This design was run with a modified .lib file in place of the original IHP SG13G2 PDK's. Gate delays, capacitances and power were changed (see the excerpt below), so these are not the results of the original IHP SG13G2. The PDK's .lef, .gds and wire RC files are unchanged.

## config.mk

```make
export PLATFORM = ihp-sg13g2
export DESIGN_NAME = m_csr_unit
export DESIGN_NICKNAME = d
export VERILOG_FILES = /design/src/rtl/m_csr_unit_pkg.sv /design/src/rtl/m_csr_unit_irq.sv /design/src/rtl/m_csr_unit.sv
export SDC_FILE = /design/constraint.sdc
export NUM_CORES = 1
export LEC_CHECK = 0
export BUFFER_PORTS_ARGS = -buffer_cell sg13g2_buf_2
export CAP_MARGIN = 10
export CORE_MARGIN = 20
export CORE_UTILIZATION = 55
export CTS_BUF_LIST = sg13g2_buf_8
export DETAILED_ROUTE_END_ITERATION = 16
export GPL_TIMING_DRIVEN = 0
export LIB_FILES = /design/modified/sg13g2_stdcell_typ_1p20V_25C.lib
export PLACE_DENSITY = 0.75
export SLEW_MARGIN = 20
export SYNTH_ARGS = -nofsm -noshare
export SYNTH_HDL_FRONTEND = slang
export SYNTH_SLANG_ARGS = --single-unit
```

## constraint.sdc

```tcl
create_clock -name clk_i -period 5.4 [get_ports clk_i]
set_input_delay 0.54 -clock clk_i [delete_from_list [all_inputs] [get_ports clk_i]]
set_output_delay 0.54 -clock clk_i [all_outputs]
set_load 0.02 [all_outputs]
```

## src/rtl/m_csr_unit_pkg.sv

```systemverilog
//------------------------------------------------------------------------------
// m_csr_unit_pkg
// Shared M-mode CSR definitions: addresses, causes, mstatus layout, WARL masks.
// Revision: 1.0
//------------------------------------------------------------------------------
`default_nettype none

package m_csr_unit_pkg;

   typedef enum logic [1:0] {
      CSR_OP_READ  = 2'b00,
      CSR_OP_WRITE = 2'b01,
      CSR_OP_SET   = 2'b10,
      CSR_OP_CLEAR = 2'b11
   } csr_op_e;

   typedef enum logic [11:0] {
      CSR_MSTATUS  = 12'h300,
      CSR_MISA     = 12'h301,
      CSR_MIE      = 12'h304,
      CSR_MTVEC    = 12'h305,
      CSR_MSTATUSH = 12'h310,
      CSR_MSCRATCH = 12'h340,
      CSR_MEPC     = 12'h341,
      CSR_MCAUSE   = 12'h342,
      CSR_MTVAL    = 12'h343,
      CSR_MIP      = 12'h344,
      CSR_MHARTID  = 12'hF14
   } csr_addr_e;

   typedef enum logic [3:0] {
      CAUSE_INSN_MISALIGN  = 4'd0,
      CAUSE_INSN_FAULT     = 4'd1,
      CAUSE_ILLEGAL_INST   = 4'd2,
      CAUSE_BREAKPOINT     = 4'd3,
      CAUSE_LOAD_MISALIGN  = 4'd4,
      CAUSE_LOAD_FAULT     = 4'd5,
      CAUSE_STORE_MISALIGN = 4'd6,
      CAUSE_STORE_FAULT    = 4'd7,
      CAUSE_ECALL_M        = 4'd11
   } exc_cause_e;

   typedef enum logic [3:0] {
      IRQ_MSI = 4'd3,
      IRQ_MTI = 4'd7,
      IRQ_MEI = 4'd11
   } irq_cause_e;

   // Interrupt flag of mcause sits in the top bit for whichever Xlen is in use.
   function automatic logic [63:0] irq_bit(input int unsigned xlen);
      return 64'd1 << (xlen - 1);
   endfunction

   typedef struct packed {
      logic mpie;
      logic mie;
   } mstatus_t;

   localparam int unsigned MSTATUS_MIE_BIT  = 3;
   localparam int unsigned MSTATUS_MPIE_BIT = 7;

   localparam logic [63:0] MSTATUS_WMASK   = 64'h0000_0000_0000_1888;
   localparam logic [63:0] MIE_WMASK       = 64'h0000_0000_0000_0888;
   localparam logic [63:0] MTVEC_BASE_MASK = ~64'h3;

endpackage

`default_nettype wire

```

## src/rtl/m_csr_unit_irq.sv

```systemverilog
//------------------------------------------------------------------------------
// m_irq_arbiter
// Registers the M-level interrupt lines into mip and picks MEI > MSI > MTI.
// Revision: 1.0
//------------------------------------------------------------------------------
`default_nettype none

module m_irq_arbiter
   import m_csr_unit_pkg::*;
#(
   parameter int unsigned Xlen = 64
) (
   input  logic            clk_i,
   input  logic            rst_ni,
   input  logic            irq_msi_i,
   input  logic            irq_mti_i,
   input  logic            irq_mei_i,
   input  logic [2:0]      mie_i,
   input  logic            mstatus_mie_i,
   output logic [2:0]      mip_o,
   output logic            irq_pending_o,
   output logic [Xlen-1:0] irq_cause_o
);

   localparam logic [63:0] c_irq_bit = irq_bit(Xlen);

   logic [2:0] r_mip;
   logic [2:0] w_act;
   logic [3:0] w_code;

   // Bit order {MEIP, MTIP, MSIP} throughout.
   always_ff @(posedge clk_i or negedge rst_ni) begin
      if (!rst_ni) begin
         r_mip <= 3'b000;
      end else begin
         r_mip <= {irq_mei_i, irq_mti_i, irq_msi_i};
      end
   end

   assign w_act = r_mip & mie_i;

   always_comb begin
      w_code = 4'd0;
      if (w_act[2]) begin
         w_code = IRQ_MEI;
      end else if (w_act[0]) begin
         w_code = IRQ_MSI;
      end else if (w_act[1]) begin
         w_code = IRQ_MTI;
      end
   end

   assign mip_o         = r_mip;
   assign irq_pending_o = mstatus_mie_i & (|w_act);
   assign irq_cause_o   = (|w_act) ? (c_irq_bit[Xlen-1:0] | {{(Xlen-4){1'b0}}, w_code})
                                   : {Xlen{1'b0}};

endmodule

`default_nettype wire

```

## src/rtl/m_csr_unit.sv

```systemverilog
//------------------------------------------------------------------------------
// m_csr_unit
// Machine-mode CSR file with Zicsr access, trap entry / mret sequencing.
// Revision: 1.0
//------------------------------------------------------------------------------
`default_nettype none

module m_csr_unit
   import m_csr_unit_pkg::*;
#(
   parameter int unsigned     Xlen       = 64,
   parameter logic [Xlen-1:0] HartId     = '0,
   parameter logic [Xlen-1:0] MtvecReset = '0,
   parameter bit              VectoredEn = 1'b1
) (
   input  logic            clk_i,
   input  logic            rst_ni,
   input  logic            csr_valid_i,
   input  logic [1:0]      csr_op_i,
   input  logic [11:0]     csr_addr_i,
   input  logic [Xlen-1:0] csr_wdata_i,
   output logic [Xlen-1:0] csr_rdata_o,
   output logic            csr_illegal_o,
   input  logic            trap_valid_i,
   input  logic [Xlen-1:0] trap_cause_i,
   input  logic [Xlen-1:0] trap_pc_i,
   input  logic [Xlen-1:0] trap_tval_i,
   input  logic            mret_i,
   input  logic            irq_msi_i,
   input  logic            irq_mti_i,
   input  logic            irq_mei_i,
   output logic            irq_pending_o,
   output logic [Xlen-1:0] irq_cause_o,
   output logic            redirect_valid_o,
   output logic [Xlen-1:0] redirect_pc_o
);

   localparam logic [Xlen-1:0] c_low2_mask = MTVEC_BASE_MASK[Xlen-1:0];
   localparam logic [Xlen-1:0] c_misa_ext  = {{(Xlen-13){1'b0}}, 13'h1100};

   mstatus_t        r_mstatus;
   logic [Xlen-1:0] r_mtvec, r_mepc, r_mcause, r_mtval, r_mscratch, r_mie;
   logic            r_redirect_valid;
   logic [Xlen-1:0] r_redirect_pc;

   csr_op_e         w_op;
   logic [2:0]      w_mip;
   logic [Xlen-1:0] w_misa, w_mstatus_rd, w_mip_rd, w_old, w_wval;
   logic [Xlen-1:0] w_mtvec_new, w_base, w_trap_target;
   logic            w_mstatush_ok, w_hit, w_we, w_mode_ok, w_vectored;

   generate
      if (Xlen == 32) begin : g_misa32
         assign w_misa        = {2'b01, {(Xlen-2){1'b0}}} | c_misa_ext;
         assign w_mstatush_ok = 1'b1;
      end else begin : g_misa64
         assign w_misa        = {2'b10, {(Xlen-2){1'b0}}} | c_misa_ext;
         assign w_mstatush_ok = 1'b0;
      end
   endgenerate

   assign w_op         = csr_op_e'(csr_op_i);
   assign w_mstatus_rd = {{(Xlen-13){1'b0}}, 2'b11, 3'b000, r_mstatus.mpie, 3'b000,
                          r_mstatus.mie, 3'b000};

   always_comb begin
      w_mip_rd     = '0;
      w_mip_rd[3]  = w_mip[0];
      w_mip_rd[7]  = w_mip[1];
      w_mip_rd[11] = w_mip[2];
   end

   always_comb begin
      w_old = '0;
      w_hit = 1'b1;
      case (csr_addr_i)
         CSR_MHARTID:  w_old = HartId;
         CSR_MISA:     w_old = w_misa;
         CSR_MSTATUS:  w_old = w_mstatus_rd;
         CSR_MSTATUSH: w_hit = w_mstatush_ok;
         CSR_MTVEC:    w_old = r_mtvec;
         CSR_MIE:      w_old = r_mie;
         CSR_MIP:      w_old = w_mip_rd;
         CSR_MSCRATCH: w_old = r_mscratch;
         CSR_MEPC:     w_old = r_mepc;
         CSR_MCAUSE:   w_old = r_mcause;
         CSR_MTVAL:    w_old = r_mtval;
         default:      w_hit = 1'b0;
      endcase
   end

   always_comb begin
      w_wval = w_old;
      case (w_op)
         CSR_OP_WRITE: w_wval = csr_wdata_i;
         CSR_OP_SET:   w_wval = w_old | csr_wdata_i;
         CSR_OP_CLEAR: w_wval = w_old & ~csr_wdata_i;
         default:      w_wval = w_old;
      endcase
   end

   assign csr_rdata_o   = w_old;
   assign csr_illegal_o = csr_valid_i &
                          (~w_hit | ((w_op != CSR_OP_READ) && (csr_addr_i[11:10] == 2'b11)));
   // Trap and mret outrank a CSR write in the same cycle; the write is simply lost.
   assign w_we = csr_valid_i & ~csr_illegal_o & (w_op != CSR_OP_READ) & ~trap_valid_i & ~mret_i;

   assign w_mode_ok   = (w_wval[1:0] == 2'b00) | ((w_wval[1:0] == 2'b01) & VectoredEn);
   assign w_mtvec_new = (w_wval & c_low2_mask) |
                        {{(Xlen-2){1'b0}}, (w_mode_ok ? w_wval[1:0] : r_mtvec[1:0])};

   assign w_base        = r_mtvec & c_low2_mask;
   assign w_vectored    = trap_cause_i[Xlen-1] & (r_mtvec[1:0] == 2'b01);
   assign w_trap_target = w_vectored ? (w_base + {trap_cause_i[Xlen-3:0], 2'b00}) : w_base;

   always_ff @(posedge clk_i or negedge rst_ni) begin
      if (!rst_ni) begin
         r_mstatus        <= '0;
         r_mtvec          <= MtvecReset & c_low2_mask;
         r_mepc           <= '0;
         r_mcause         <= '0;
         r_mtval          <= '0;
         r_mscratch       <= '0;
         r_mie            <= '0;
         r_redirect_valid <= 1'b0;
         r_redirect_pc    <= '0;
      end else begin
         r_redirect_valid <= trap_valid_i | mret_i;
         if (trap_valid_i) begin
            r_mepc         <= trap_pc_i & c_low2_mask;
            r_mcause       <= trap_cause_i;
            r_mtval        <= trap_tval_i;
            r_mstatus.mpie <= r_mstatus.mie;
            r_mstatus.mie  <= 1'b0;
            r_redirect_pc  <= w_trap_target;
         end else if (mret_i) begin
            r_mstatus.mie  <= r_mstatus.mpie;
            r_mstatus.mpie <= 1'b1;
            r_redirect_pc  <= r_mepc;
         end else if (w_we) begin
            case (csr_addr_i)
               CSR_MSTATUS: begin
                  r_mstatus.mie  <= w_wval[MSTATUS_MIE_BIT] & MSTATUS_WMASK[MSTATUS_MIE_BIT];
                  r_mstatus.mpie <= w_wval[MSTATUS_MPIE_BIT] & MSTATUS_WMASK[MSTATUS_MPIE_BIT];
               end
               CSR_MTVEC:    r_mtvec    <= w_mtvec_new;
               CSR_MIE:      r_mie      <= w_wval & MIE_WMASK[Xlen-1:0];
               CSR_MSCRATCH: r_mscratch <= w_wval;
               CSR_MEPC:     r_mepc     <= w_wval & c_low2_mask;
               CSR_MCAUSE:   r_mcause   <= w_wval;
               CSR_MTVAL:    r_mtval    <= w_wval;
               default:      ;
            endcase
         end
      end
   end

   assign redirect_valid_o = r_redirect_valid;
   assign redirect_pc_o    = r_redirect_pc;

   m_irq_arbiter #(
      .Xlen (Xlen)
   ) u_irq_arbiter (
      .clk_i         (clk_i),
      .rst_ni        (rst_ni),
      .irq_msi_i     (irq_msi_i),
      .irq_mti_i     (irq_mti_i),
      .irq_mei_i     (irq_mei_i),
      .mie_i         ({r_mie[11], r_mie[7], r_mie[3]}),
      .mstatus_mie_i (r_mstatus.mie),
      .mip_o         (w_mip),
      .irq_pending_o (irq_pending_o),
      .irq_cause_o   (irq_cause_o)
   );

endmodule

`default_nettype wire
```

## ihp-sg13g2_excerpts/config.mk

```make
# Excerpt of ihp-sg13g2/config.mk
# A value set with ?= is a default, which the design's own settings replace.
export DONT_USE_CELLS += \
sg13g2_lgcp_1 \
sg13g2_sighold \
sg13g2_slgcp_1 \
sg13g2_dfrbp_2
export IO_PLACER_V ?= Metal2
export IO_PLACER_H ?= Metal3
export MIN_ROUTING_LAYER    ?= Metal2
export MAX_ROUTING_LAYER    ?= Metal5
```

## ihp-sg13g2_excerpts/tech.lef

```lef
# Excerpt of ihp-sg13g2/lef/sg13g2_tech.lef
LAYER Metal1
  TYPE ROUTING ;
  DIRECTION HORIZONTAL ;
  PITCH 0.42 ;
  WIDTH 0.16 ;
END Metal1
LAYER Metal2
  TYPE ROUTING ;
  DIRECTION VERTICAL ;
  PITCH 0.48 ;
  WIDTH 0.20 ;
END Metal2
LAYER Metal3
  TYPE ROUTING ;
  DIRECTION HORIZONTAL ;
  PITCH 0.42 ;
  WIDTH 0.20 ;
END Metal3
LAYER Metal4
  TYPE ROUTING ;
  DIRECTION VERTICAL ;
  PITCH 0.48 ;
  WIDTH 0.20 ;
END Metal4
LAYER Metal5
  TYPE ROUTING ;
  DIRECTION HORIZONTAL ;
  PITCH 0.42 ;
  WIDTH 0.20 ;
END Metal5
# Excerpt of ihp-sg13g2/lef/sg13g2_stdcell.lef
SITE CoreSite
  CLASS CORE ;
  SIZE 0.48 BY 3.78 ;
END CoreSite
```

## ihp-sg13g2_excerpts/setRC.tcl

```tcl
# Excerpt of ihp-sg13g2/setRC.tcl
# kohm/um and pF/um, for estimates until the routed wires are extracted.
set_layer_rc -layer Metal2 -resistance 2.53519E-03 -capacitance 1.69121E-04
set_layer_rc -layer Metal3 -resistance 1.54329E-03 -capacitance 1.82832E-04
set_layer_rc -layer Metal4 -resistance 6.31424E-04 -capacitance 1.66454E-04
set_layer_rc -layer Metal5 -resistance 6.84051E-04 -capacitance 8.57431E-05
set_wire_rc -signal -resistance 2.07259E-03 -capacitance 1.73072E-04
set_wire_rc -clock -resistance 2.48603E-03 -capacitance 1.44812E-04
```

## ihp-sg13g2_excerpts/modified/cells.lib

```liberty
/* modified .lib: these are not the original PDK's values */
/* An excerpt, not the whole library; the values are the modified ones that the flow read. Cells:
   for some kinds of gate, the type with the most total area after synthesis (run 1). Some cells of
   the worst setup path after synthesis (run 1) are included. Delay tables are given for some arcs
   of that path, cut to the rows and columns near its slews and loads. Of an arc's conditions, only
   those that set its delay on the path are kept. Further tables are examples, with their first few
   index points only. Everything else is left out. */
/* /design/modified/sg13g2_stdcell_typ_1p20V_25C.lib (modified) */
library (sg13g2_stdcell_typ_1p20V_25C) {
  delay_model : table_lookup;
  capacitive_load_unit (1,pf);
  leakage_power_unit : "1pW";
  time_unit : "1ns";
  voltage_unit : "1V";
  nom_voltage : 1.2;
  power_lut_template (POWER_7x7ds1) {
    variable_1 : input_transition_time;
    variable_2 : total_output_net_capacitance;
  }
  lu_table_template (TIMING_DELAY_7x7ds1) {
    variable_1 : input_net_transition;
    variable_2 : total_output_net_capacitance;
  }
  power_lut_template (passive_POWER_7x1ds1) {
    variable_1 : input_transition_time;
  }
  cell (sg13g2_a21oi_1) {
    area : 9.072;
    cell_leakage_power : 174.005;
    pin (Y) {
      direction : "output";
      function : "!((A1*A2)+B1)";
      internal_power () {
        related_pin : "B1";
        rise_power (POWER_7x7ds1) {
          index_1 ("0.0186, 0.0966, 0.174");
          index_2 ("0.001, 0.0234, 0.039");
          values ( \
            "0.00255754, 0.00306783, 0.00302076", \
            "0.00248975, 0.00278401, 0.00283879", \
            "0.00266538, 0.00269671, 0.00276457" \
          );
        }
      }
    }
    pin (A1) {
      direction : "input";
      capacitance : 0.00328517;
    }
    pin (A2) {
      direction : "input";
      capacitance : 0.00332394;
    }
    pin (B1) {
      direction : "input";
      capacitance : 0.00313734;
    }
  }
  cell (sg13g2_a221oi_1) {
    area : 14.5152;
    pin (Y) {
      direction : "output";
      function : "!((A1*A2)+(B1*B2)+C1)";
      timing () {
        related_pin : "B1";
        timing_sense : negative_unate;
        timing_type : combinational;
        when : "(A1 * !A2 * B2 * !C1)";
        cell_rise (TIMING_DELAY_7x7ds1) {
          index_1 ("0.0186, 0.0966, 0.174");
          index_2 ("0.001, 0.0234, 0.039");
          values ( \
            "0.117386, 0.364365, 0.533558", \
            "0.150189, 0.400919, 0.570845", \
            "0.174151, 0.432858, 0.603212" \
          );
        }
      }
    }
    pin (A1) {
      direction : "input";
      capacitance : 0.00323354;
    }
    pin (A2) {
      direction : "input";
      capacitance : 0.00327269;
    }
    pin (B1) {
      direction : "input";
      capacitance : 0.00318774;
    }
    pin (B2) {
      direction : "input";
      capacitance : 0.00329244;
    }
    pin (C1) {
      direction : "input";
      capacitance : 0.00311293;
    }
  }
  cell (sg13g2_and2_1) {
    area : 9.072;
    cell_leakage_power : 288.981;
    pin (X) {
      direction : "output";
      function : "(A*B)";
    }
    pin (A) {
      direction : "input";
      capacitance : 0.00203405;
    }
    pin (B) {
      direction : "input";
      capacitance : 0.0020289;
    }
  }
  cell (sg13g2_and4_1) {
    area : 14.5152;
    pin (X) {
      direction : "output";
      function : "(A*B*C*D)";
      timing () {
        related_pin : "A";
        timing_sense : positive_unate;
        timing_type : combinational;
        cell_rise (TIMING_DELAY_7x7ds1) {
          index_1 ("0.0186, 0.0966, 0.174");
          index_2 ("0.001, 0.0234, 0.039");
          values ( \
            "0.0864751, 0.149454, 0.184086", \
            "0.109334, 0.172834, 0.207404", \
            "0.128003, 0.1922, 0.227001" \
          );
        }
      }
    }
    pin (A) {
      direction : "input";
      capacitance : 0.00189582;
    }
    pin (B) {
      direction : "input";
      capacitance : 0.00199663;
    }
    pin (C) {
      direction : "input";
      capacitance : 0.00199295;
    }
    pin (D) {
      direction : "input";
      capacitance : 0.00199932;
    }
  }
  cell (sg13g2_buf_1) {
    area : 7.2576;
    cell_leakage_power : 201.88;
    pin (X) {
      direction : "output";
      function : "A";
    }
    pin (A) {
      direction : "input";
      capacitance : 0.0026708;
    }
  }
  cell (sg13g2_buf_16) {
    area : 45.36;
    pin (X) {
      direction : "output";
      function : "A";
      timing () {
        related_pin : "A";
        timing_sense : positive_unate;
        timing_type : combinational;
        cell_rise (TIMING_DELAY_7x7ds1) {
          index_1 ("0.0186, 0.0966, 0.174");
          index_2 ("0.001, 0.3744, 0.624");
          values ( \
            "0.0542905, 0.126044, 0.168783", \
            "0.0908017, 0.163713, 0.206362", \
            "0.114485, 0.189352, 0.231812" \
          );
        }
      }
    }
    pin (A) {
      direction : "input";
      capacitance : 0.0201189;
    }
  }
  cell (sg13g2_dfrbpq_1) {
    area : 48.9888;
    cell_leakage_power : 913.824;
    pin (Q) {
      direction : "output";
      function : "IQ";
      timing () {
        related_pin : "CLK";
        timing_sense : non_unate;
        timing_type : rising_edge;
        cell_rise (TIMING_DELAY_7x7ds1) {
          index_1 ("0.0186, 0.0966");
          index_2 ("0.001, 0.0234");
          values ( \
            "0.114108, 0.161736", \
            "0.141535, 0.189582" \
          );
        }
      }
    }
    pin (CLK) {
      direction : "input";
      capacitance : 0.00243732;
      internal_power () {
        rise_power (passive_POWER_7x1ds1) {
          index_1 ("0.0186, 0.0966, 0.174");
          values ( \
            "0.00994212, 0.00959445, 0.00961821" \
          );
        }
      }
    }
    pin (D) {
      direction : "input";
      capacitance : 0.00124927;
    }
    pin (RESET_B) {
      direction : "input";
      capacitance : 0.00447626;
    }
    ff (IQ,IQN) {
      clear : "RESET_B'";
      clocked_on : "CLK";
      next_state : "D";
    }
  }
  cell (sg13g2_inv_1) {
    area : 5.4432;
    cell_leakage_power : 124.116;
    pin (Y) {
      direction : "output";
      function : "!(A)";
      timing () {
        related_pin : "A";
        timing_sense : negative_unate;
        timing_type : combinational;
        cell_rise (TIMING_DELAY_7x7ds1) {
          index_1 ("0.0186, 0.0966");
          index_2 ("0.001, 0.0234, 0.039");
          values ( \
            "0.0232381, 0.0959335, 0.144795", \
            "0.0450117, 0.143938, 0.194746" \
          );
        }
      }
    }
    pin (A) {
      direction : "input";
      capacitance : 0.00266673;
    }
  }
  cell (sg13g2_mux4_1) {
    area : 38.1024;
    cell_leakage_power : 720.711;
    pin (X) {
      direction : "output";
      function : "(A0*(!S0*!S1))+(A1*(S0*!S1))+(A2*(!S0*S1))+(A3*(S0*S1))";
      timing () {
        related_pin : "A0";
        timing_sense : positive_unate;
        timing_type : combinational;
        cell_rise (TIMING_DELAY_7x7ds1) {
          index_1 ("0.0186, 0.0966, 0.174");
          index_2 ("0.001, 0.0234, 0.039");
          values ( \
            "0.133368, 0.21066, 0.254278", \
            "0.165333, 0.242755, 0.28639", \
            "0.192063, 0.270405, 0.31406" \
          );
        }
      }
    }
    pin (A0) {
      direction : "input";
      capacitance : 0.00275458;
    }
    pin (A1) {
      direction : "input";
      capacitance : 0.00273214;
    }
    pin (A2) {
      direction : "input";
      capacitance : 0.00275324;
    }
    pin (A3) {
      direction : "input";
      capacitance : 0.00281438;
    }
    pin (S0) {
      direction : "input";
      capacitance : 0.00816629;
    }
    pin (S1) {
      direction : "input";
      capacitance : 0.00496787;
    }
  }
  cell (sg13g2_nand2_1) {
    area : 7.2576;
    cell_leakage_power : 121.868;
    pin (Y) {
      direction : "output";
      function : "!(A*B)";
      timing () {
        related_pin : "A";
        timing_sense : negative_unate;
        timing_type : combinational;
        cell_rise (TIMING_DELAY_7x7ds1) {
          index_1 ("0.0186, 0.0966, 0.174");
          index_2 ("0.001, 0.0234, 0.039");
          values ( \
            "0.0199918, 0.0764371, 0.114484", \
            "0.0384609, 0.113971, 0.153376", \
            "0.0476778, 0.143711, 0.187822" \
          );
        }
      }
    }
    pin (A) {
      direction : "input";
      capacitance : 0.00271277;
    }
    pin (B) {
      direction : "input";
      capacitance : 0.00279943;
    }
  }
  cell (sg13g2_nor2_1) {
    area : 7.2576;
    cell_leakage_power : 237.99;
    pin (Y) {
      direction : "output";
      function : "!(A+B)";
    }
    pin (A) {
      direction : "input";
      capacitance : 0.00340556;
    }
    pin (B) {
      direction : "input";
      capacitance : 0.00326935;
    }
  }
  cell (sg13g2_nor2_2) {
    area : 10.8864;
    pin (Y) {
      direction : "output";
      function : "!(A+B)";
      timing () {
        related_pin : "A";
        timing_sense : negative_unate;
        timing_type : combinational;
        cell_fall (TIMING_DELAY_7x7ds1) {
          index_1 ("0.0966, 0.174, 0.3294");
          index_2 ("0.001, 0.0234");
          values ( \
            "0.0425342, 0.0800104", \
            "0.0548873, 0.104216", \
            "0.0714659, 0.139668" \
          );
        }
      }
    }
    pin (A) {
      direction : "input";
      capacitance : 0.00649972;
    }
    pin (B) {
      direction : "input";
      capacitance : 0.00627684;
    }
  }
  cell (sg13g2_o21ai_1) {
    area : 9.072;
    cell_leakage_power : 312.801;
    pin (Y) {
      direction : "output";
      function : "!((A1+A2)*B1)";
      timing () {
        related_pin : "A2";
        timing_sense : negative_unate;
        timing_type : combinational;
        cell_rise (TIMING_DELAY_7x7ds1) {
          index_1 ("0.0186, 0.0966");
          index_2 ("0.001, 0.0234, 0.039");
          values ( \
            "0.064917, 0.240164, 0.359347", \
            "0.0975661, 0.279711, 0.399285" \
          );
        }
      }
      internal_power () {
        related_pin : "B1";
        rise_power (POWER_7x7ds1) {
          index_1 ("0.0186, 0.0966, 0.174");
          index_2 ("0.001, 0.0234");
          values ( \
            "0.00220946, 0.00287948", \
            "0.00200937, 0.00257155", \
            "0.00220282, 0.00238282" \
          );
        }
      }
    }
    pin (A1) {
      direction : "input";
      capacitance : 0.00293325;
    }
    pin (A2) {
      direction : "input";
      capacitance : 0.00290632;
    }
    pin (B1) {
      direction : "input";
      capacitance : 0.00279238;
    }
  }
  cell (sg13g2_or2_1) {
    area : 9.072;
    cell_leakage_power : 172.343;
    pin (X) {
      direction : "output";
      function : "(A+B)";
      timing () {
        related_pin : "A";
        timing_sense : positive_unate;
        timing_type : combinational;
        cell_rise (TIMING_DELAY_7x7ds1) {
          index_1 ("0.0186, 0.0966");
          index_2 ("0.001, 0.0234, 0.039");
          values ( \
            "0.0479117, 0.10399, 0.140908", \
            "0.0795008, 0.136024, 0.172987" \
          );
        }
      }
    }
    pin (A) {
      direction : "input";
      capacitance : 0.00214781;
    }
    pin (B) {
      direction : "input";
      capacitance : 0.00199849;
    }
  }
  cell (sg13g2_tielo) {
    area : 7.2576;
    cell_leakage_power : 166.024;
    pin (L_LO) {
      direction : "output";
      function : "0";
    }
  }
  cell (sg13g2_xnor2_1) {
    area : 14.5152;
    cell_leakage_power : 329.156;
    pin (Y) {
      direction : "output";
      function : "!(A^B)";
      timing () {
        related_pin : "B";
        timing_sense : positive_unate;
        timing_type : combinational;
        when : "A";
        cell_fall (TIMING_DELAY_7x7ds1) {
          index_1 ("0.0186, 0.0966");
          index_2 ("0.001, 0.0234, 0.039");
          values ( \
            "0.0856085, 0.194196, 0.269906", \
            "0.12371, 0.235169, 0.311141" \
          );
        }
      }
    }
    pin (A) {
      direction : "input";
      capacitance : 0.00624019;
    }
    pin (B) {
      direction : "input";
      capacitance : 0.00564802;
    }
  }
}
```

The following results are with the modified .lib, not the original.
* Yosys cells after proc, flatten, opt, wreduce, memory -nomap -nowiden
Index checks and enable logic that the tools add are counted.
** Cells by class
- Equal/unequal tests :: 17
- $add $sub $neg :: 1
- Bitwise operators :: 19
- Multiplexer cells :: 27
- Reductions and logical operators :: 19
** Operator list (count)
- $mux W64 :: 16
- $pmux W64 S9 :: 1
- $pmux W64 S3 :: 1
- $eq A12 B10 Y1 const B :: 9
- $add A64 B64 Y64 :: 1
- $and A64 B64 Y64 :: 1
- $not A64 Y64 :: 1
- $or A64 B2 Y64 :: 1
- $or A64 B64 Y64 :: 1
- $eq A12 B12 Y1 const B :: 1
- $reduce_and A4 Y1 :: 3
- $reduce_bool A2 Y1 :: 6
- $mux W2 :: 5
- $reduce_or A10 Y1 :: 1
- $reduce_and A3 Y1 :: 3
- $mux W4 :: 2
- $and A1 B1 Y1 :: 7
- $eq A2 B1 Y1 const B :: 3
- $eq A2 B2 Y1 const B :: 3
- $reduce_bool A3 Y1 :: 2
- $not A1 Y1 :: 4
- $and A3 B3 Y3 :: 1
- $mux W3 :: 1
- $or A1 B1 Y1 :: 3
- 6 further kinds :: 6
** Storage, ports and cells
- Input port bits :: 278
- Register bits after elaboration :: 393
- Output and inout port bits :: 195

* Longest topological paths before layout
Gate-level depths: netlist (run 1).
- Depth after elaboration :: 14
- Depth in mapped cells :: 20
- Depth with buffers taken out :: 15

* Cells and area by module
From an unflattened synthesis (run 1), not the netlist that was laid out.
** Unflattened totals
- Cells, all modules :: 3453
- Area, all modules :: 46334.9 um^2
** Modules (own cells, without submodules)
- m_csr_unit :: seq. area each 18909.7 um^2, area each 45679.9 um^2, times used 1, cells each 3381
- m_irq_arbiter :: seq. area each 147.0 um^2, area each 655.0 um^2, times used 1, cells each 72

* Worst setup path before layout (run 1)
No wires, ideal clock.
- Path type :: input -> register
- From :: input trap_cause_i[1]
- To :: register r_redirect_pc[56] (netlist: redirect_pc_o[56])
- Cell stages on the path :: 17
- Required time :: 5.310 ns
- Arrival :: 2.719 ns
- Path slack :: 2.591 ns
- Path through :: buf_4 a22oi_1 and4_1 buf_16 o21ai_1 a221oi_1 o21ai_1 a21o_1 a21oi_2 o21ai_1 a221oi_1 nor2_2 o21ai_1 a21o_2 a21oi_2 xnor2_1 a21oi_2
** On the way
- Longest elaborated chain between the ends :: 3
** RTL lines
- start, declared :: RTL line m_csr_unit.sv:25 : input logic [Xlen-1:0] trap_cause_i,
- $add A64 B64 Y64 :: RTL line m_csr_unit.sv:114 : assign w_trap_target = w_vectored ? (w_base + {trap_cause_i[Xlen-3:0], 2'b00}) : w_base;
- $mux W64 :: RTL line m_csr_unit.sv:114
- $mux W64 :: RTL line m_csr_unit.sv:129 : if (trap_valid_i) begin
- end signal, assigned :: RTL line m_csr_unit.sv:135 : r_redirect_pc <= w_trap_target;
- end signal, assigned :: RTL line m_csr_unit.sv:139 : r_redirect_pc <= r_mepc;
- end, declared :: RTL line m_csr_unit.sv:44 : logic [Xlen-1:0] r_redirect_pc;
No other way between the ends.
A chain may end at the register's enable or synchronous reset.

* Worst setup path after layout (run 1)
- From :: register r_mtvec[4]
- To :: register r_redirect_pc[56] (netlist: redirect_pc_o[56])
** On the way
- Longest elaborated chain between the ends :: 3
** RTL lines
- start, declared :: RTL line m_csr_unit.sv:42 : logic [Xlen-1:0] r_mtvec, r_mepc, r_mcause, r_mtval, r_mscratch, r_mie;
- start signal, assigned :: RTL line m_csr_unit.sv:119 : r_mtvec <= MtvecReset & c_low2_mask;
- start signal, assigned :: RTL line m_csr_unit.sv:146 : CSR_MTVEC: r_mtvec <= w_mtvec_new;
- $add A64 B64 Y64 :: RTL line m_csr_unit.sv:114
- $mux W64 :: RTL line m_csr_unit.sv:114
- $mux W64 :: RTL line m_csr_unit.sv:129
No other way between the ends.

* The excerpt's cells in the synthesized netlist (run 1)
** Cells by type
- dfrbpq_1 :: count 389, total area 19056.6 um^2
- o21ai_1 :: count 426, total area 3864.7 um^2
- a21oi_1 :: count 380, total area 3447.4 um^2
- nand2_1 :: count 441, total area 3200.6 um^2
- buf_1 :: count 421, total area 3055.4 um^2
- nor2_1 :: count 363, total area 2634.5 um^2
- mux4_1 :: count 61, total area 2324.2 um^2
- xnor2_1 :: count 109, total area 1582.2 um^2
- a221oi_1 :: count 88, total area 1277.3 um^2
- and2_1 :: count 137, total area 1242.9 um^2
- inv_1 :: count 53, total area 288.5 um^2
- or2_1 :: count 27, total area 244.9 um^2
- buf_16 :: count 3, total area 136.1 um^2
- and4_1 :: count 3, total area 43.5 um^2
- nor2_2 :: count 2, total area 21.8 um^2
- tielo :: count 1, total area 7.3 um^2
- types not in the excerpt (24) :: count 395, total area 5012.7 um^2
- all cells :: count 3299, total area 47440.6 um^2

* Cell delays on the worst setup path before layout (run 1)
No wires, ideal clock.
** Start of the path
- Path type :: input -> register
- Arrival at the input port :: 0.5400 ns
** Arc by arc
- buf_4 :: pins A->X, transitions fall->fall, slew at the input 0.0000 ns, load capacitance 0.0176 pF, cell delay 0.0631 ns, arrival at the output 0.6031 ns
- a22oi_1 :: pins B1->Y, transitions fall->rise, slew at the input 0.0271 ns, load capacitance 0.0019 pF, cell delay 0.0807 ns, arrival at the output 0.6837 ns
- and4_1 :: pins A->X, transitions rise->rise, slew at the input 0.0710 ns, load capacitance 0.0205 pF, cell delay 0.1568 ns, arrival at the output 0.8406 ns
- buf_16 :: pins A->X, transitions rise->rise, slew at the input 0.0802 ns, load capacitance 0.0096 pF, cell delay 0.0848 ns, arrival at the output 0.9254 ns
- o21ai_1 :: pins A1->Y, transitions rise->fall, slew at the input 0.0189 ns, load capacitance 0.0057 pF, cell delay 0.0737 ns, arrival at the output 0.9990 ns
- a221oi_1 :: pins B1->Y, transitions fall->rise, slew at the input 0.0590 ns, load capacitance 0.0064 pF, cell delay 0.1942 ns, arrival at the output 1.1933 ns
- o21ai_1 :: pins A1->Y, transitions rise->fall, slew at the input 0.1834 ns, load capacitance 0.0106 pF, cell delay 0.1575 ns, arrival at the output 1.3508 ns
- a21o_1 :: pins A2->X, transitions fall->fall, slew at the input 0.1084 ns, load capacitance 0.0064 pF, cell delay 0.1856 ns, arrival at the output 1.5364 ns
- a21oi_2 :: pins A1->Y, transitions fall->rise, slew at the input 0.0471 ns, load capacitance 0.0060 pF, cell delay 0.0820 ns, arrival at the output 1.6184 ns
- o21ai_1 :: pins A1->Y, transitions rise->fall, slew at the input 0.0725 ns, load capacitance 0.0088 pF, cell delay 0.1112 ns, arrival at the output 1.7296 ns
- a221oi_1 :: pins A2->Y, transitions fall->rise, slew at the input 0.0833 ns, load capacitance 0.0131 pF, cell delay 0.3106 ns, arrival at the output 2.0401 ns
- nor2_2 :: pins A->Y, transitions rise->fall, slew at the input 0.2846 ns, load capacitance 0.0111 pF, cell delay 0.0949 ns, arrival at the output 2.1350 ns
- o21ai_1 :: pins A2->Y, transitions fall->rise, slew at the input 0.0656 ns, load capacitance 0.0061 pF, cell delay 0.1254 ns, arrival at the output 2.2604 ns
- a21o_2 :: pins A2->X, transitions rise->rise, slew at the input 0.1130 ns, load capacitance 0.0067 pF, cell delay 0.1714 ns, arrival at the output 2.4318 ns
- a21oi_2 :: pins A2->Y, transitions rise->fall, slew at the input 0.0416 ns, load capacitance 0.0056 pF, cell delay 0.0726 ns, arrival at the output 2.5044 ns
- xnor2_1 :: pins B->Y, transitions fall->fall, slew at the input 0.0507 ns, load capacitance 0.0065 pF, cell delay 0.1284 ns, arrival at the output 2.6328 ns
- a21oi_2 :: pins A2->Y, transitions fall->rise, slew at the input 0.0708 ns, load capacitance 0.0012 pF, cell delay 0.0863 ns, arrival at the output 2.7191 ns
** End of the path
- Arrival :: 2.7191 ns
- Required time :: 5.3098 ns
- Path slack :: 2.5907 ns

The following results are with the modified .lib, not the original.
==> results of run 1 <==
[worst paths after layout]
check / end / from
setup / recovery: redirect_pc_o[56] / r_mtvec[4]
max in group asynchronous: r_mepc[24] / rst_ni
min in group asynchronous: redirect_pc_o[61] / rst_ni
hold / removal: r_mscratch[60] / r_mscratch[60]
hold reg to reg: r_mscratch[60] / r_mscratch[60]
setup reg to reg: redirect_pc_o[56] / r_mtvec[4]
[sequential cells by signal (all words and copies together) (netlist names)]
signal               cells
r_mtval                 64
redirect_pc_o           62
r_mcause                64
r_mepc                  62
r_mie                    3
r_mscratch              64
redirect_valid_o         1
r_mtvec                 64
r_mstatus                2
u_irq_arbiter.mip_o      3
[cell usage after synthesis, drive strengths merged, types with 13 or more instances]
cell type and count:
inv 53, nand2b 19, nand2 442, nor3 32, or2 27, a221oi 88
xnor2 109, a21oi 383, mux2 64, a22oi 13, dfrbpq 389, nand3 39
nor2b 21, mux4 61, a21o 65, and2 137, buf 473, nor4 13
o21ai 426, nor2 365, xor2 41
[kinds of logic (layout without fill, tap and decap cells)]
family / Yosys count / count (layout) / synth area share [%]
other: 1 / 61 / 0.0153
buffers and inverters: 527 / 1215 / 8.72
AND/OR/NAND/NOR: 1132 / 1132 / 18.9
flip-flops: 389 / 389 / 40.2
XOR/XNOR: 150 / 150 / 4.59
multiplexers: 125 / 125 / 7.35
AO/OA/AOI/OAI: 975 / 975 / 20.2
[area by class of cell]
type                       instances  area, sq um
fill                            4439        29700
inverter                          53          288
multi-input combinational       2382        24200
tie                               61          443
clock buffer                      66         1560
buffer                           474         3850
sequential                       389        19100
timing repair buffer             622         5140
[tightest hold or removal path: stages, from the launching register on]
cell      delay, ns
dfrbpq_1       0.13
nand2_1        0.03
o21ai_1        0.04
[per-stage QoR]
| step | setup WS, ns | total power, mW | util (%) | instance area [sq um] |
|---|---|---|---|---|
| 2_1_floorplan | 2.59 | 4.29 | - | 47900 |
| 3_3_place_gp | 0.505 | 4.66 | 60.6 | 51000 |
| 3_5_place_dp | 1.57 | 4.69 | 62.9 | 53000 |
| 4_1_cts | 1.89 | 6.77 | 64.8 | 54600 |
| 5_1_grt | 1.59 | 6.96 | 64.8 | 54600 |
| 6_report | 1.78 | 6.84 | 64.8 | 54600 |
[routing by layer]
| layer | vias to the layer above | GRT usage, % | wire (microns) |
|---|---|---|---|
| Metal1 | 12919 | - | - |
| Metal2 | 13216 | 41.2 | 70600 |
| Metal3 | 1668 | 32.3 | 78800 |
| Metal4 | 68 | 1.99 | 14900 |
| Metal5 | - | 0.134 | 857 |
[where the power goes]
part / switching [mW] / internal, mW / total (mW)
logic: 0.506 / 0.437 / 0.944
registers: 0.0766 / 3.67 / 3.75
clock network: 0.784 / 1.36 / 2.14
==> impl_results.md, run 1 <==
* Initial core utilization at 56.3%
* Tot GR Track Use at 18.7%
* WP data arrival at 3.85 ns
* Drt first pass iters at 5
* CTS Buf Count at 58
* Pin count of the biggest net entering global routing at 9
* FF-to-FF path depth at 18
* Post-CTS setup buffers at 0
* Post-synth design cell area at 47400 sq um
* Final nets at 4319
* Peak supply drop at 3920 uV
* Cell taking the most area after synthesis: dfrbpq_1
* Vias at 27871
* Top_reg_cell synth: dfrbpq_1
* Synth cell types at 40
* Max-slew violations at 0
* DR WL/cell at 40.8 microns
* Synth Warn # at 1
* H-tree Lvls at 3
* Placed cell count at 3981
* Unrepaired setup endpoints after global routing: false
* CP Class: reg -> reg
* Final clock skew at 0.0231 ns
* Die Ht at 334 microns
* Post-DRT Antenna Nets at 0
* CTS sink cnt at 389
* Reg clk slew, reported paths at 0.03 ns
* Hold Path Depth at 2
* Area growth syn-to-layout at 15.0%
* Min-Delay Path Class: reg -> reg
* WP data required at 5.63 ns
* Port Buf Inserts at 346
* Dpl hpwl at 134000 microns
* Initial DRC count at 2336
* Die area at 111000 sq um
* Maximum buffer depth of the clock tree at 3
* Synth top area share at 40.2%
* Worst rel slew slack at 76.4%
* Least-Margin Pin Slew at 0.591 ns
* Fmax at 276 MHz
* Overflow after GRT at 0
* DRC at 0
* Tcrit/Tclk final at 67.1%
* WL final at 165000 microns
* WHS at 0.218 ns
* Post-Syn Area per Cell at 14.4 sq um
* Crit path cell chain: buf_16, buf_1, a22oi_1, and4_1, buf_16, o21ai_1, a221oi_1, o21ai_1, a21o_1, a21oi_2, o21ai_1, a221oi_1, nor2_2, o21ai_1, a21o_2, a21oi_2, xnor2_1, a21oi_2
* Vias in the first global route at 26380
* Worst setup EP type: flip-flop
* Final Hold Viols at 0
* Worst-skew pair later-pin latency at 0.34 ns
* Most frequent cells in the layout: 697 x buf_1, 441 x nand2_1, 426 x o21ai_1
* Post-cts resize count at 0
* Core ar. at 84300 sq um
* DIE WIDTH at 334 microns
* Commonest non-fill, non-tap cell in the layout: buf_1
* Synth Register Bits at 389
* Share of cells above drive strength 1 at 11.7%
* Top cells by area, synth: dfrbpq_1 40%, o21ai_1 8.1%, a21oi_1 7.3%
* Io pins at 473
* Max incr delay on CP at 0.47 ns
* Critical path's slowest cell: a221oi_1
* PwrDens at 125 nW/um^2
* Nature of the critical path startpoint: flip-flop
* CP Depth at 18
* Initial antenna violation count at 1
* Vias per cell at 6.89
* Non-Filler Instances at 4047
* Routability congestion estimate at 0.584
* Top delay family on crit path: compound AO/OA/AOI/OAI gates
* Max-cap violations at 0
* Leak at 5420 nW
* Row count at 76
* CP max FO at 8
* TritonCTS clock tree: built
* Outcome: finished, final reports clean
* R2r setup slk at 1.78 ns
* Number of well taps at 0
* Setup_tns at 0 ns
* First-pass GRT wire length at 228000 microns
* CTS Hold Bufs at 0
* Synthesized instance count at 3299
* Crit path time final at 3.62 ns
* Max-fanout violation count at 0
* # diodes at 0
* Setup-failing EPs final at 0
* Register area share after synthesis at 40.2%
* Worst path bufs/invs at 3
* Most frequent CP cell: o21ai_1
* Root Driver: buf_8
(Power assumes the default switching activity.)
==> run 2, diff against run 1 <==
--- a/config.mk
+++ b/config.mk
@@ -8,7 +8,7 @@
 export BUFFER_PORTS_ARGS = -buffer_cell sg13g2_buf_2
 export CAP_MARGIN = 10
 export CORE_MARGIN = 20
-export CORE_UTILIZATION = 55
+export CORE_UTILIZATION = 53
 export CTS_BUF_LIST = sg13g2_buf_8
 export DETAILED_ROUTE_END_ITERATION = 16
 export GPL_TIMING_DRIVEN = 0
==> constraint.sdc (replaced) <==
create_clock -name clk_i -period 3.11 [get_ports clk_i]
set_input_delay 0.311 -clock clk_i [delete_from_list [all_inputs] [get_ports clk_i]]
set_output_delay 0.311 -clock clk_i [all_outputs]
set_load 0.02 [all_outputs]
The following results are with the modified .lib, not the original.
==> run 2 against run 1 <==
Utilization decreased by 2.5 points. Clock power increased by 74%. Critical path depth decreased by 2. First-iteration DRC count increased by 16%. Critical endpoint is now r_mcause[37]. Highest routed layer unchanged.
==> impl_results.md, run 2 (synthesized netlist as in run 1, its figures left out) <==
* Die area at 115000 sq um (+3.3%)
* Initial DRC count at 2717 (+16%)
* Vias per cell at 6.91 (+0.28%)
* Root Driver: buf_8
* WP data arrival at 3.29 ns (-0.56 ns)
* Reg clk slew, reported paths at 0.03 ns (about the same)
* CP Class: in -> reg
* Hold Path Depth at 3 (+1)
* CTS Buf Count at 58 (unchanged)
* Peak supply drop at 8720 uV (+120%)
* Overflow after GRT at 0 (unchanged)
* Tot GR Track Use at 18.2% (-0.43 points)
* Final instance area at 54800 sq um (+0.40%)
* Hold endpoint: r_mcause[51]
* Least-Margin Pin Slew at 0.656 ns (+0.0653 ns)
* Max-cap violations at 0 (unchanged)
* Worst rel slew slack at 73.8% (-2.6 points)
* Worst setup EP type: flip-flop
* Maximum buffer depth of the clock tree at 3 (unchanged)
* WL final at 168000 microns (+1.4%)
* CTS sink cnt at 389 (unchanged)
* FF-to-FF path depth at 18 (unchanged)
* DIE WIDTH at 339 microns (+1.6%)
* DRC at 0 (unchanged)
* Placement Cell Area at 53000 sq um (about the same)
* Vias in the first global route at 26455 (+0.28%)
* Most frequent cells in the layout: 700 x buf_1, 441 x nand2_1, 426 x o21ai_1
* Number of well taps at 0 (unchanged)
* TritonCTS clock tree: built
* Worst-skew pair later-pin latency at 0.33 ns (about the same)
* Tcrit/Tclk final at 98.5%
* H-tree Lvls at 3 (unchanged)
* Non-Filler Instances at 4066 (+0.47%)
* Placed cell count at 3979 (-0.050%)
* Port Buf Inserts at 346 (unchanged)
* Drt first pass iters at 5 (unchanged)
* Area growth syn-to-layout at 15.5%
* Final clock skew at 0.0144 ns (-0.00868 ns)
* Io pins at 473 (unchanged)
* Core ar. at 88000 sq um (+4.5%)
* Routability congestion estimate at 0.589 (+0.77%)
* Nature of the critical path startpoint: input pin
* Max-fanout violation count at 0 (unchanged)
* Overall power at 11.9 mW (+74%)
* Die Ht at 339 microns (+1.6%)
* Commonest non-fill, non-tap cell in the layout: buf_1
* Share of cells above drive strength 1 at 12.2% (+0.49 points)
* Leak at 6060 nW (+12%)
* # diodes at 0 (unchanged)
* Hold_sp: trap_cause_i[51]
* PwrDens at 217 nW/um^2 (+73%)
* Pin count of the biggest net entering global routing at 9 (unchanged)
* R2r setup slk at 0.10 ns (-1.68 ns)
* Row count at 78 (+2.6%)
* DR WL/cell at 41.2 microns (+0.94%)
* Post-DRT Antenna Nets at 0 (unchanged)
* Final Hold Viols at 0 (unchanged)
* Fmax at 327 MHz
* Reg2reg end: redirect_pc_o[60]
* Busiest grt layer: Metal2
* Setup-failing EPs final at 0 (unchanged)
* Final nets at 4338 (+0.44%)
* Min-Delay Path Class: in -> reg
* Worst reg2reg startpoint: r_mtvec[7]
* Routing usage on Metal4 at 3.11% (+1.1 points)
* CP max FO at 8 (unchanged)
* Filler Cell Count at 4743 (+6.8%)
* Vias at 28080 (+0.75%)
* Metal3 Use GR at 30.5% (-1.8 points)
* Initial antenna violation count at 0 (-1)
* Outcome: finished, final reports clean
* Crit path time final at 3.06 ns
* Initial core utilization at 53.9% (-2.4 points)
* First-pass GRT wire length at 231000 microns (+1.1%)
* Metal2 usage at 40.1% (-1.0 points)
* Dpl hpwl at 137000 microns (+2.2%)
* Max-slew violations at 0 (unchanged)
* WP data required at 3.34 ns (-2.29 ns)
-- run 2: cell types whose count changed in the layout (fill, tap and decap cells not counted), moves of 3 or more --
cell,previous run,this run
a21oi_1,380,375
dlygate4sd3_1,0,3
buf_1,697,700
buf_2,375,388
a21oi_2,3,8
-- run 2: what timing repair did --
action / 4_1_cts / 5_1_grt
gates resized for setup: 2 / 24
hold buffers: 0 / 3
pin swaps: 4 / 26
gates cloned: 0 / 0
hold endpoints to repair: 0 / 3
setup buffers: 3 / 19
setup endpoints to repair: 11 / 101
-- run 2: metrics by stage --
stage               worst slack (ns)  setup TNS, ns  hold slack [ns]  util [%]
floorplan                      0.530              0            0.203         -
global placement               -1.61        -547.55            0.210      58.0
detailed placement            -0.436         -28.03            0.214      60.2
CTS                          -0.0693        -0.0693           0.0118      62.0
global route                 -0.0249        -0.0283           0.0846      62.2
finish                        0.0477              0            0.142      62.2
-- run 2: final cells by class --
| cell class | count | area [sq um] | area share [%] |
|---|---|---|---|
| multi-input combinational | 2382 | 24300 | 44.3 |
| clock buffer | 66 | 1560 | 2.84 |
| sequential | 389 | 19100 | 34.8 |
| buffer | 470 | 3750 | 6.84 |
| inverter | 53 | 288 | 0.527 |
| timing repair buffer | 645 | 5410 | 9.88 |
| tie | 61 | 443 | 0.808 |
-- run 2: power by group --
group	internal, mW	switching (mW)
clock network	2.35	1.36
logic	0.762	0.885
registers	6.38	0.130
-- run 2: critical path, stage by stage --
cell	delay (ns)
buf_1	0.18
buf_1	0.29
buf_1	0.33
buf_1	0.26
buf_2	0.25
nor2_1	0.08
nand3_1	0.05
buf_1	0.08
buf_1	0.16
buf_1	0.39
buf_1	0.26
buf_1	0.33
nand2_1	0.10
o21ai_1	0.06
nor2_1	0.05
a21oi_1	0.10
-- run 2: how the worst max path moves through the flow --
stage | cells after the start | start | slack (ns) | endpoint
2_1_floorplan | 17 | trap_cause_i[1] | 0.53 | redirect_pc_o[56]
3_3_place_gp | 1 | rst_ni | -1.61 | r_mtval[42]
3_5_place_dp | 18 | trap_cause_i[5] | -0.44 | redirect_pc_o[56]
4_1_cts | 20 | r_mtvec[4] | -0.07 | redirect_pc_o[56]
5_1_grt | 25 | r_mtvec[8] | -0.02 | redirect_pc_o[49]
6_report | 16 | csr_addr_i[0] | 0.05 | r_mcause[37]
-- run 2: per-layer routing --
metal	wire length (microns)	share of wire, %
Metal5	1500	0.90
Metal4	18300	11
Metal3	77400	46
Metal2	70200	42
